==> src/rtl/line_buffer_window_if.sv <==
// Pixel stream in, line-buffer BRAM ports and 3x3 window out for line_buffer_window.
// slave is the window block's view; master is the view of whatever surrounds it.
interface line_buffer_window_if #(
   parameter int WIDTH = 8
);
   logic               in_valid;
   logic               in_sof;
   logic [WIDTH-1:0]   in_data;

   logic               lb_re_b;
   logic [10:0]        lb_addr_b;
   logic [WIDTH-1:0]   lb0_dout_b;
   logic [WIDTH-1:0]   lb1_dout_b;

   logic               lb_we_a;
   logic [10:0]        lb_addr_a;
   logic [WIDTH-1:0]   lb0_din_a;
   logic [WIDTH-1:0]   lb1_din_a;

   logic               win_valid;
   logic [9*WIDTH-1:0] win_data;
   logic               win_last;

   modport slave (
      input  in_valid, in_sof, in_data, lb0_dout_b, lb1_dout_b,
      output lb_re_b, lb_addr_b, lb_we_a, lb_addr_a, lb0_din_a, lb1_din_a,
      output win_valid, win_data, win_last
   );

   modport master (
      output in_valid, in_sof, in_data, lb0_dout_b, lb1_dout_b,
      input  lb_re_b, lb_addr_b, lb_we_a, lb_addr_a, lb0_din_a, lb1_din_a,
      input  win_valid, win_data, win_last
   );
endinterface

==> src/rtl/line_buffer_window.sv <==
// Raster pixels in, 3x3 interior windows out, using two external line-buffer BRAMs
// (LB0 = row y-1, LB1 = row y-2) that are rotated one row down per accepted pixel.
module line_buffer_window #(
   parameter int IMG_WIDTH  = 1920,
   parameter int IMG_HEIGHT = 1080,
   parameter int WIDTH      = 8
) (
   input  logic                clk,
   input  logic                rst,
   line_buffer_window_if.slave bus
);
   localparam logic [10:0] LAST_COL = 11'(IMG_WIDTH - 1);
   localparam logic [10:0] LAST_ROW = 11'(IMG_HEIGHT - 1);

   logic [10:0]                col, row;
   logic [10:0]                cur_x, cur_y;
   logic                       v_d;
   logic [WIDTH-1:0]           p_d;
   logic [10:0]                x_d, y_d;
   logic [2:0][2:0][WIDTH-1:0] win_q;
   logic                       win_valid_q, win_last_q;
   logic                       win_hit, frame_end;

   // in_sof forces the current pixel to (0,0); everything downstream uses cur_x/cur_y.
   assign cur_x = bus.in_sof ? 11'd0 : col;
   assign cur_y = bus.in_sof ? 11'd0 : row;

   always_ff @(posedge clk) begin
      if (rst) begin
         col <= '0;
         row <= '0;
      end else if (bus.in_valid) begin
         if (cur_x == LAST_COL) begin
            col <= '0;
            row <= (cur_y == LAST_ROW) ? 11'd0 : cur_y + 11'd1;
         end else begin
            col <= cur_x + 11'd1;
            row <= cur_y;
         end
      end
   end

   // Read side: the BRAMs latch this address on the accept edge.
   assign bus.lb_re_b   = bus.in_valid;
   assign bus.lb_addr_b = cur_x;

   always_ff @(posedge clk) begin
      if (rst) begin
         v_d <= 1'b0;
         p_d <= '0;
         x_d <= '0;
         y_d <= '0;
      end else begin
         v_d <= bus.in_valid;
         if (bus.in_valid) begin
            p_d <= bus.in_data;
            x_d <= cur_x;
            y_d <= cur_y;
         end
      end
   end

   // Write side: the column moves down one row (pixel -> LB0, old LB0 -> LB1).
   // Write address x_d never collides with the concurrent read of x_d+1 or 0.
   assign bus.lb_we_a   = v_d;
   assign bus.lb_addr_a = x_d;
   assign bus.lb0_din_a = p_d;
   assign bus.lb1_din_a = bus.lb0_dout_b;

   // y_d>=2 also masks stale line-buffer rows left from an earlier or aborted frame.
   assign win_hit   = v_d && (x_d >= 11'd2) && (y_d >= 11'd2);
   assign frame_end = (x_d == LAST_COL) && (y_d == LAST_ROW);

   always_ff @(posedge clk) begin
      if (rst) begin
         win_q       <= '0;
         win_valid_q <= 1'b0;
         win_last_q  <= 1'b0;
      end else begin
         win_valid_q <= win_hit;
         win_last_q  <= win_hit && frame_end;
         if (v_d) begin
            for (int r = 0; r < 3; r++) begin
               win_q[r][0] <= win_q[r][1];
               win_q[r][1] <= win_q[r][2];
            end
            win_q[0][2] <= bus.lb1_dout_b;
            win_q[1][2] <= bus.lb0_dout_b;
            win_q[2][2] <= p_d;
         end
      end
   end

   // Packed [r][c] ordering puts element r*3+c at bits [(r*3+c)*WIDTH +: WIDTH].
   assign bus.win_valid = win_valid_q;
   assign bus.win_last  = win_last_q;
   assign bus.win_data  = win_q;

endmodule

==> src/flat_wrapper.sv <==
// flat-port wrapper written by rule: the top's interface ports become plain ports
module line_buffer_window_flat 
#(
   parameter int IMG_WIDTH  = 1920,
   parameter int IMG_HEIGHT = 1080,
   parameter int WIDTH      = 8
)
  (clk, rst, bus_in_valid, bus_in_sof, bus_in_data, bus_lb0_dout_b, bus_lb1_dout_b, bus_lb_re_b, bus_lb_addr_b, bus_lb_we_a, bus_lb_addr_a, bus_lb0_din_a, bus_lb1_din_a, bus_win_valid, bus_win_data, bus_win_last);
  line_buffer_window_if #(.WIDTH(WIDTH)) bus_i ();
  input  logic clk;
  input  logic rst;
  input wire logic [$bits(bus_i.in_valid)-1:0] bus_in_valid;
  input wire logic [$bits(bus_i.in_sof)-1:0] bus_in_sof;
  input wire logic [$bits(bus_i.in_data)-1:0] bus_in_data;
  input wire logic [$bits(bus_i.lb0_dout_b)-1:0] bus_lb0_dout_b;
  input wire logic [$bits(bus_i.lb1_dout_b)-1:0] bus_lb1_dout_b;
  output wire logic [$bits(bus_i.lb_re_b)-1:0] bus_lb_re_b;
  output wire logic [$bits(bus_i.lb_addr_b)-1:0] bus_lb_addr_b;
  output wire logic [$bits(bus_i.lb_we_a)-1:0] bus_lb_we_a;
  output wire logic [$bits(bus_i.lb_addr_a)-1:0] bus_lb_addr_a;
  output wire logic [$bits(bus_i.lb0_din_a)-1:0] bus_lb0_din_a;
  output wire logic [$bits(bus_i.lb1_din_a)-1:0] bus_lb1_din_a;
  output wire logic [$bits(bus_i.win_valid)-1:0] bus_win_valid;
  output wire logic [$bits(bus_i.win_data)-1:0] bus_win_data;
  output wire logic [$bits(bus_i.win_last)-1:0] bus_win_last;
  assign bus_i.in_valid = bus_in_valid;
  assign bus_i.in_sof = bus_in_sof;
  assign bus_i.in_data = bus_in_data;
  assign bus_i.lb0_dout_b = bus_lb0_dout_b;
  assign bus_i.lb1_dout_b = bus_lb1_dout_b;
  assign bus_lb_re_b = bus_i.lb_re_b;
  assign bus_lb_addr_b = bus_i.lb_addr_b;
  assign bus_lb_we_a = bus_i.lb_we_a;
  assign bus_lb_addr_a = bus_i.lb_addr_a;
  assign bus_lb0_din_a = bus_i.lb0_din_a;
  assign bus_lb1_din_a = bus_i.lb1_din_a;
  assign bus_win_valid = bus_i.win_valid;
  assign bus_win_data = bus_i.win_data;
  assign bus_win_last = bus_i.win_last;
  line_buffer_window #(.IMG_WIDTH(IMG_WIDTH), .IMG_HEIGHT(IMG_HEIGHT), .WIDTH(WIDTH)) u_core (.clk(clk), .rst(rst), .bus(bus_i));
endmodule
==> config.mk <==
export PLATFORM = ihp-sg13g2
export DESIGN_NAME = line_buffer_window_flat
export DESIGN_NICKNAME = d
export VERILOG_FILES = /design/src/rtl/line_buffer_window_if.sv /design/src/rtl/line_buffer_window.sv /design/src/flat_wrapper.sv
export SDC_FILE = /design/constraint.sdc
export NUM_CORES = 1
export LEC_CHECK = 0
export BUFFER_PORTS_ARGS = -buffer_cell sg13g2_buf_2
export CAP_MARGIN = 20
export CORE_UTILIZATION = 59
export DETAILED_ROUTE_END_ITERATION = 6
export PLACE_DENSITY = 0.95
export SETUP_SLACK_MARGIN = 0.2
export SLEW_MARGIN = 15
export SYNTH_ARGS = -nofsm -noshare
export SYNTH_HDL_FRONTEND = slang
export SYNTH_SLANG_ARGS = --single-unit
==> constraint.sdc <==
create_clock -name clk -period 3.1 [get_ports clk]
set_clock_uncertainty 0.1 [all_clocks]
set_input_delay 0.465 -clock clk [delete_from_list [all_inputs] [get_ports clk]]
set_output_delay 0.465 -clock clk [all_outputs]
set_load 0.05 [all_outputs]
After elaboration in Yosys (flattened, before gate mapping)
Cells that the tools add are included.
{ "totals": {"reg_bits": 127, "inputBits": 28, "output_inout_bits": 114, "wordCells": 34} }
{ "classes": {"addsub": 2, "n_lt_le_gt_ge": 2, "eq_ne": 4, "muxes": 5, "n_reduce_logical": 4} }
{ "op_table": {"columns": ["cell", "n"], "rows": [
  ["$mux 11", 5],
  ["$eq 11x11->1 const B", 4],
  ["$add 11x1->11 const B", 2],
  ["$ge 11x2->1 const B", 2],
  ["$logic_and 1x1->1", 4]
]} }

Longest topological paths before layout
Gate-level depths: netlist (run 1).
{ "depth": {"depth_word": 4, "depth_mapped": 7, "mapped_depth_nobuf": 6} }

Worst setup path after synthesis (run 1)
OpenSTA, ideal clock, no wires.
{ "synth_timing": {"path_kind": "input port to output port", "startpoint": "input port bus_in_sof", "endpoint": "output port bus_lb_addr_b[1]", "arrival_ns": 1.200, "required_ns": 2.535, "slack_ns": 1.335, "stages": 4, "n_path_buf": 3, "path_cell_list": "buf_4 > buf_1 > buf_1 > nor2b_1"} }
{ "synth_between": {"elab_chain_cells": 1} }
{ "synth_rtl": {"columns": ["item", "line", "source"], "rows": [
  ["start, declared", "flat_wrapper.sv:13", "input wire logic [$bits(bus_i.in_sof)-1:0] bus_in_sof;"],
  ["$mux 11", "line_buffer_window.sv:25", "assign cur_x = bus.in_sof ? 11'd0 : col;"],
  ["end, declared", "flat_wrapper.sv:18", "output wire logic [$bits(bus_i.lb_addr_b)-1:0] bus_lb_addr_b;"]
]} }
Every way passes these cells.

Worst setup path after layout (run 1)
{ "layout_timing": {"startpoint": "input port bus_in_sof", "endpoint": "output port bus_lb_addr_b[8]"} }
Same word-level chain as after synthesis.

==> results of run 1 <==
-- layer usage --
layer | GRT usage (%) | part of all wire [%] | up-vias
Metal5 | 0 | 0 | -
Metal4 | 0.375 | 5.8 | 0
Metal3 | 14.7 | 39 | 235
Metal2 | 30.1 | 55 | 2617
Metal1 | - | - | 2871
-- power by group through the flow --
stage | clock, mW | combinational (mW) | sequential, mW
after floorplan | 0 | 0.110 | 2.31
after global routing | 1.34 | 0.224 | 2.26
final | 1.25 | 0.208 | 2.26
after CTS | 1.26 | 0.203 | 2.26
after detailed placement | 0 | 0.201 | 2.28
after global placement | 0 | 0.198 | 2.28
-- through the flow --
stage | std cells | hold slack [ns] | area [µm²] | setup WS [ns] | total power, mW
2_1_floorplan | 804 | 0.178 | 12200 | 1.34 | 2.42
3_3_place_gp | 945 | 0.192 | 13300 | 1.25 | 2.48
3_5_place_dp | 945 | 0.194 | 13300 | 1.15 | 2.48
4_1_cts | 995 | 0.0729 | 14100 | 1.37 | 3.72
5_1_grt | 995 | 0.0595 | 14100 | 1.30 | 3.83
6_report | 995 | 0.0863 | 14100 | 1.37 | 3.72
-- synth_stat cells (4+ instances only) --
master	instances
a21oi_1	113
a22oi_1	8
and2_1	7
and3_1	5
and4_1	4
buf_1	50
buf_4	5
buf_8	7
dfrbpq_1	127
inv_1	9
mux2_1	7
nand2_1	118
nand2b_1	81
nand3_1	15
nand4_1	9
nor2_1	31
nor2b_1	27
nor3_1	8
nor4_1	8
nor4_2	4
o21ai_1	12
or2_1	4
or4_1	4
-- path summary, 6_finish.rpt --
path | startpoint | end | slack (ns) | cells after the start
max | bus_in_sof | bus_lb_addr_b[8] | 1.37 | 5
min | rst | u_core.row[0] | 0.09 | 2
max reg2reg | u_core.col[2] | u_core.row[9] | 1.55 | 5
min reg2reg | u_core.bus.win_data[48] | u_core.bus.win_data[48] | 0.21 | 2
-- final cells by class --
| type | count | area share, % |
|---|---|---|
| Sequential cell | 127 | 44.0 |
| Clock inverter | 1 | 0.0385 |
| Inverter | 9 | 0.346 |
| Tie cell | 127 | 6.52 |
| Multi-Input combinational cell | 478 | 30.8 |
| Clock buffer | 49 | 6.06 |
| Timing Repair Buffer | 204 | 12.3 |
-- state kept, by name (all words and copies together), names as in the netlist --
| register | cells |
|---|---|
| u_core.bus.win_valid | 1 |
| u_core.bus.win_last | 1 |
| u_core.y_d | 11 |
| u_core.row | 11 |
| u_core.bus.lb0_din_a | 8 |
| u_core.bus.lb_we_a | 1 |
| u_core.bus.lb_addr_a | 11 |
| u_core.bus.win_data | 72 |
| u_core.col | 11 |
-- worst reg2reg max path, stage delays in order, from the launching register on --
cell and delay [ns]:
dfrbpq_1 0.24, and4_1 0.27, nand4_1 0.31, nor4_2 0.23, mux2_1 0.20, a21oi_2 0.07
-- cells by family after synthesis --
family / count (synthesis) / share of synthesized area (%)
flops: 127 / 55.4
mux: 7 / 1.13
simple gates: 332 / 26.0
buf+inv: 72 / 5.86
other cells: 1 / 0.0646
compound gates: 139 / 11.6
==> impl_metrics.ini, run 1 <==
[run_status]
status = finished, violations left
violations = fanout limit

[power_and_ir_drop]
combPwrFrac_pct = 5.6
p_per_area_nw_per_um2 = 263
p_sw_uw = 646
power.share.sequential_pct = 60.7
power_switching_share_pct = 17.4
leakagePower_nw = 364
clock_power_share_pct = 33.7
ir_worst_vdd_mv = 3.71
p_int_mw = 3.07

[layout]
fillCellCount = 812
seq_area_um2 = 6220
final_cell_mix = 141 x buf_2, 127 x dfrbpq_1, 127 x tiehi
n_antenna_cell = 0
final_common_cell = buf_2
drive_gt1_share_pct = 20.0
utilization_pct = 75.7
area.growth.synth_to_final_pct = 25.8
multi_input_area_um2 = 4350
fin_nets = 1024

[global_route]
grt_usage_pct = 10.8
grt_pass1_wl_um = 37800
grt_max_degree = 17
grt_pass1_vias = 5562
gr-total-overflow = 0
grt_antenna_before_repair = 0

[setup_path]
path_class = in2out
cp_num_buf_inv = 4
worstPathCellList = buf_2 > buf_1 > nand2b_1 > inv_1 > buf_2
slowest_delay_ns = 0.24
crit_fanout = 8
end_kind = primary output
critPathLaunchType = input port
crit_arrival_ns = 1.17
crit_top_cell = buf_2
critPathTopFamily = buffers and inverters
cp.required_ns = 2.53
cpMaxStageDelayCell = nand2b_1

[drt]
via_count = 5723
drtIter0Drc = 427
wl_metal3_um = 9580
routed_via_density = 5.75
wl_metal4_um = 1420
antenna_left = 0
route.detailed.drc = 0
metal2_length_um = 13500
wl_per_cell_um = 24.6
drt_wl_total_um = 24500
first_pass_iters = 5

[clocking]
clk_latency_ns = 0.43
postCtsHoldBufs = 0
cts_resized = 0
cts_setup_buffers = 0
path_clk_slew_ns = 0.04
htree_levels = 5
cts.sinks = 127
numCtsBuffers = 49
clock_path_buffers = 3
cts_root_buffer = buf_4
cts_tree = done

[synth]
synth_top_area_share_pct = 55.4
synth_area_per_cell_um2 = 16.6
synthFlopType = dfrbpq_1
synth_area_leader_cell = dfrbpq_1
synthTopCellsByArea = dfrbpq_1 55%, a21oi_1 9.1%, nand2_1 7.6%
netlist_area_um2 = 11200
yosysUniqueCellTypes = 32
yosysSeqAreaShare_pct = 55.4
yosysWarnings = 1
synth-seq-cells = 127
syn-instance-count = 678

[floorplan]
die_area_um2 = 29900
ios = 142
floorplan.rows = 36
num_tap_cells = 0
core_area_um2 = 18700
start_util_pct = 60.1
dieWidth_um = 173
die_h_um = 173

[timing]
relSlewSlack_pct = 88.1
setup_viol = 0
tightest_slew_ns = 0.297
hold_violations = 0
fanout_violations = 1
period_minus_slack_ns = 1.73
setup_tns_ns = 0
fmax_mhz = 576
drv_slew = 0
rsz0062_at_grt = false
timing.final.crit_share_pct = 56.0

[placed_design]
hpwl_um = 18000
place.gp.congestion = 0.556
port-buffer-count = 141

[job]
drv_cap = 0

[hold_path]
hp-class = in2reg
Power figures use the tool's default switching activity.
==> inputs of run 2 (changes only) <==
- CORE_UTILIZATION: 59 -> 50
- PLACE_DENSITY: 0.95 -> 0.89
- clock period: 3.1 -> 1.5 ns (I/O delays scaled with it)
==> run 2 against run 1 <==
  * The flow still finishes with violations (fanout limit)
  * Via count grew 8.3%
  * First-iteration DRC count up 28%
  * Global-route usage shrank 0.30 points
  * Power rose to 2.6 times the previous value
  * Non-clock buffer count up 80
  * Worst setup slack worse by 1.2 ns
  * Clock power rose to 3.6 times the previous value
  * Sequential cell count stayed put
  * Sequential share of layout area fell by 4.6 points
==> impl_metrics.ini, run 2 (synthesized netlist as in run 1, its figures left out) <==
[drt]
antenna_left = 0
routed_via_density = 5.76
via_count = 6196
wl_per_cell_um = 26.0
drt_wl_total_um = 28000
first_pass_iters = 5
route.detailed.drc = 0
metal2_length_um = 15200
drtIter0Drc = 548
wl_metal3_um = 10900
wl_metal4_um = 1920

[clocking]
clk_latency_ns = 0.36
numCtsBuffers = 49
clock_path_buffers = 3
htree_levels = 5
cts_root_buffer = buf_8
cts_tree = done
path_clk_slew_ns = 0.02
cts.sinks = 127

[hold_path]
hp-class = in2reg
worstHoldStart = bus_in_valid

[layout]
n_antenna_cell = 0
largest_reg_flops = 72
area.growth.synth_to_final_pct = 40.9
fin_nets = 1104
multi_input_area_um2 = 4430
final_cells = 1075
seq_area_um2 = 6240
final_cell_mix = 151 x buf_2, 127 x tiehi, 118 x dfrbpq_1
fillCellCount = 899
utilization_pct = 72.0
final_common_cell = buf_2
drive_gt1_share_pct = 22.9

[setup_path]
cp.required_ns = 1.64
path_class = reg2reg
crit_arrival_ns = 1.47
end_kind = flop
critPathLaunchType = flop
cp-startpoint = u_core.col[3]
r2r-start = u_core.col[3]
crit_fanout = 5

[timing]
setup_tns_ns = 0
timing.hold.ws_ns = 0.0869
rsz0062_at_grt = true
hold_violations = 0
fmax_mhz = 752
fanout_violations = 1
tightest_slew_ns = 0.236
relSlewSlack_pct = 90.6
period_minus_slack_ns = 1.33
drv_slew = 0
timing.final.crit_share_pct = 88.7
setup_viol = 0

[placed_design]
port-buffer-count = 141
place.gp.congestion = 0.485
dp.cells = 964
hpwl_um = 17300

[job]
drv_cap = 0

[global_route]
grt_pass1_wl_um = 41200
grt_antenna_before_repair = 0
gr-total-overflow = 0
grt_pass1_vias = 5817
grt_max_degree = 17
grt_usage_pct = 10.5

[floorplan]
core_area_um2 = 22000
ios = 142
start_util_pct = 51.1
floorplan.rows = 39
num_tap_cells = 0
die_area_um2 = 34200
dieWidth_um = 185
die_h_um = 185

[run_status]
violations = fanout limit
status = finished, violations left

[power_and_ir_drop]
power.total_mw = 9.64
ir_worst_vdd_mv = 27.9
p_per_area_nw_per_um2 = 609
leakagePower_nw = 520
-- run 2: cell types whose count changed in the layout (fill, tap and decap cells not counted), moves of 4 or more --
| cell | before | now |
|---|---|---|
| dlygate4sd3_1 | 0 | 25 |
| dfrbpq_2 | 0 | 9 |
| dfrbpq_1 | 127 | 118 |
| buf_8 | 16 | 38 |
| buf_4 | 33 | 6 |
| buf_2 | 141 | 151 |
| nor2b_2 | 1 | 5 |
| buf_16 | 0 | 16 |
| buf_1 | 63 | 97 |
| nor2b_1 | 27 | 23 |
-- run 2: where the power goes --
part           internal (mW)  switching (mW)
clock network           3.16            1.30
logic                  0.180           0.324
registers               4.66          0.0277
total                   7.99            1.65
-- run 2: worst max-delay path, stage by stage (launching register included) --
cell and delay, ns:
dfrbpq_2 0.19, and4_2 0.23, nand4_1 0.11, buf_2 0.12
buf_1 0.09, nor3_2 0.10, mux2_1 0.18, a21oi_1 0.07
-- run 2: final timing paths --
kind / end / slack (ns) / cells past startpoint
setup / recovery: u_core.row[8] / 0.17 / 7
hold / removal: u_core.bus.lb_we_a / 0.09 / 3
setup reg to reg: u_core.row[8] / 0.17 / 7
hold reg to reg: u_core.bus.win_data[6] / 0.20 / 2
-- run 2: layout make-up --
class,count,area share (%)
clock buffers,49,9.50
clock inverters,1,0.0344
inverters,9,0.355
multi-input cells,478,27.9
flip-flops and latches,127,39.4
tie cells,127,5.82
repair buffers,284,17.0
-- run 2: routing by layer --
metal | GRT usage [%] | vias to the layer above | part of all wire, %
Metal1 | - | 3043 | -
Metal2 | 28.6 | 2846 | 54
Metal3 | 14.4 | 303 | 39
Metal4 | 0.853 | 4 | 6.9
Metal5 | 0 | - | 0.050
-- run 2: timing repair --
| action | 4_1_cts | 5_1_grt |
|---|---|---|
| setup buffers | 13 | 23 |
| resized for setup | 14 | 21 |
| pin swaps | 6 | 17 |
| hold endpoints to repair | 25 | 0 |
| hold buffers | 25 | 0 |
| cloned | 0 | 0 |
| endpoints found under the setup margin | 18 | 22 |
-- run 2: per-stage QoR --
step | setup slack, ns | cell area [µm²]
floorplan | 0.113 | 12200
global placement | 0.109 | 13500
detailed placement | 0.0316 | 13500
CTS | 0.191 | 15600
global route | 0.129 | 15800
finish | 0.170 | 15800
==> inputs of run 3 (changes only) <==
- MAX_ROUTING_LAYER: unset -> Metal4
==> run 3 against run 2 <==
  * The run still ends with fanout limit unresolved
  * Sequential share of layout area did not move
  * Worst hold slack got worse by 0.00084 ns
  * Core utilization did not move
  * Worst setup slack got worse by 0.0028 ns
  * Via count rose by 0.11%
  * Die area did not move
  * Register-to-register slack barely moved
  * Design area did not move
  * Cell count did not move
  * Sequential cell count did not move
==> impl_metrics.ini, run 3 (synthesized netlist as in run 1, its figures left out) <==
[power_and_ir_drop]
leakagePower_nw = 520
ir_worst_vdd_mv = 28.1
p_per_area_nw_per_um2 = 608
power.total_mw = 9.63

[global_route]
gr-total-overflow = 0
grt_max_degree = 17
grt_usage_pct = 14.6
grt_antenna_before_repair = 0
grt_pass1_wl_um = 41300
grt_pass1_vias = 5850

[floorplan]
dieWidth_um = 185
die_area_um2 = 34200
core_area_um2 = 22000
num_tap_cells = 0
die_h_um = 185
floorplan.rows = 39
start_util_pct = 51.1
ios = 142

[placed_design]
place.gp.congestion = 0.602
port-buffer-count = 141
hpwl_um = 17300

[drt]
via_count = 6203
routed_via_density = 5.77
route.detailed.drc = 0
first_pass_iters = 5
antenna_left = 0
wl_per_cell_um = 26.0
drtIter0Drc = 544
drt_wl_total_um = 27900

[timing]
tightest_slew_ns = 0.242
relSlewSlack_pct = 90.3
setup_viol = 0
hold_violations = 0
fanout_violations = 1
drv_slew = 0
rsz0062_at_grt = true
period_minus_slack_ns = 1.33
setup_tns_ns = 0
fmax_mhz = 750
timing.final.crit_share_pct = 88.9

[clocking]
cts.sinks = 127
cts_root_buffer = buf_8
clk_latency_ns = 0.37
path_clk_slew_ns = 0.02
cts_tree = done
htree_levels = 5
clock_path_buffers = 3
numCtsBuffers = 49

[setup_path]
critPathLaunchType = flop
crit_fanout = 5
worstPathCellList = and4_2 > nand4_1 > buf_2 > buf_1 > nor3_2 > mux2_1 > a21oi_1
crit_arrival_ns = 1.47
cpMaxStageDelayCell = and4_2
cp_num_buf_inv = 2
r2r-end = u_core.row[8]
r2r-start = u_core.col[3]
path_class = reg2reg
slowest_delay_ns = 0.23
cp.required_ns = 1.64
ff2ff_setup_slack_ns = 0.17
end_kind = flop
critPathTopFamily = simple AND/OR/NAND/NOR gates
r2r_cells = 7

[run_status]
status = finished, violations left
violations = fanout limit

[hold_path]
hp-class = in2reg
worstHoldStart = bus_in_valid
whs_path_depth = 3
min_to = u_core.bus.lb_we_a

[layout]
drive_gt1_share_pct = 22.9
fin_nets = 1104
n_antenna_cell = 0
final_cell_mix = 151 x buf_2, 127 x tiehi, 118 x dfrbpq_1
seq_area_um2 = 6240
final_common_cell = buf_2
area.growth.synth_to_final_pct = 40.9
utilization_pct = 72.0
fillCellCount = 899
largest_reg_flops = 72
multi_input_area_um2 = 4430

[job]
drv_cap = 0
[run 3: worst max-delay path by stage]
stage,end,startpoint,cells past startpoint,slack [ns]
detailed placement,u_core.row[9],bus_in_sof,7,0.03
floorplan,u_core.col[10],bus_in_sof,6,0.11
global route,u_core.row[8],u_core.col[3],7,0.13
CTS,u_core.row[2],u_core.col[9],6,0.19
global placement,u_core.row[9],bus_in_sof,7,0.11
finish,u_core.row[8],u_core.col[3],7,0.17
[run 3: stage by stage]
| stage | setup WS, ns | hold WS, ns | cells | area [µm²] |
|---|---|---|---|---|
| 6_report | 0.167 | 0.0861 | 1075 | 15800 |
| 2_1_floorplan | 0.113 | 0.178 | 804 | 12200 |
| 5_1_grt | 0.129 | 0.0810 | 1075 | 15800 |
| 3_5_place_dp | 0.0316 | 0.194 | 964 | 13500 |
| 4_1_cts | 0.191 | 0.0584 | 1052 | 15600 |
| 3_3_place_gp | 0.109 | 0.189 | 964 | 13500 |
[run 3: layout make-up]
type | instances | share of cell area (%)
Clock buffer | 49 | 9.50
Clock inverter | 1 | 0.0344
Inverter | 9 | 0.355
Multi-Input combinational cell | 478 | 27.9
Sequential cell | 127 | 39.4
Tie cell | 127 | 5.82
Timing Repair Buffer | 284 | 17.0
[run 3: metal layers]
metal / track usage (%) / wire length [µm] / vias to the layer above
Metal2: 28.6 / 15100 / 2839
Metal4: 0.932 / 1970 / 0
Metal3: 14.3 / 10900 / 323
Metal1: - / - / 3041
Metal5: - / 0 / -
[run 3: power by group]
group | internal, mW | total (mW) | switching, mW
sequential | 4.66 | 4.68 | 0.0274
clock | 3.16 | 4.45 | 1.29
combinational | 0.180 | 0.504 | 0.324
total | 7.99 | 9.63 | 1.64
[run 3: worst min-delay path: cells and delay by family]
kind                   cells  cell delay [ns]
AND/OR/NAND/NOR            1             0.08
buffers and inverters      2             0.20
[run 3: what timing repair did]
item                                    in CTS  in global routing
setup buffers                               13                 23
endpoints found under the setup margin      18                 22
gates resized for setup                     14                 21
hold endpoints to repair                    25                  0
cloned                                       0                  0
pin swaps                                    6                 17
hold buffers                                25                  0
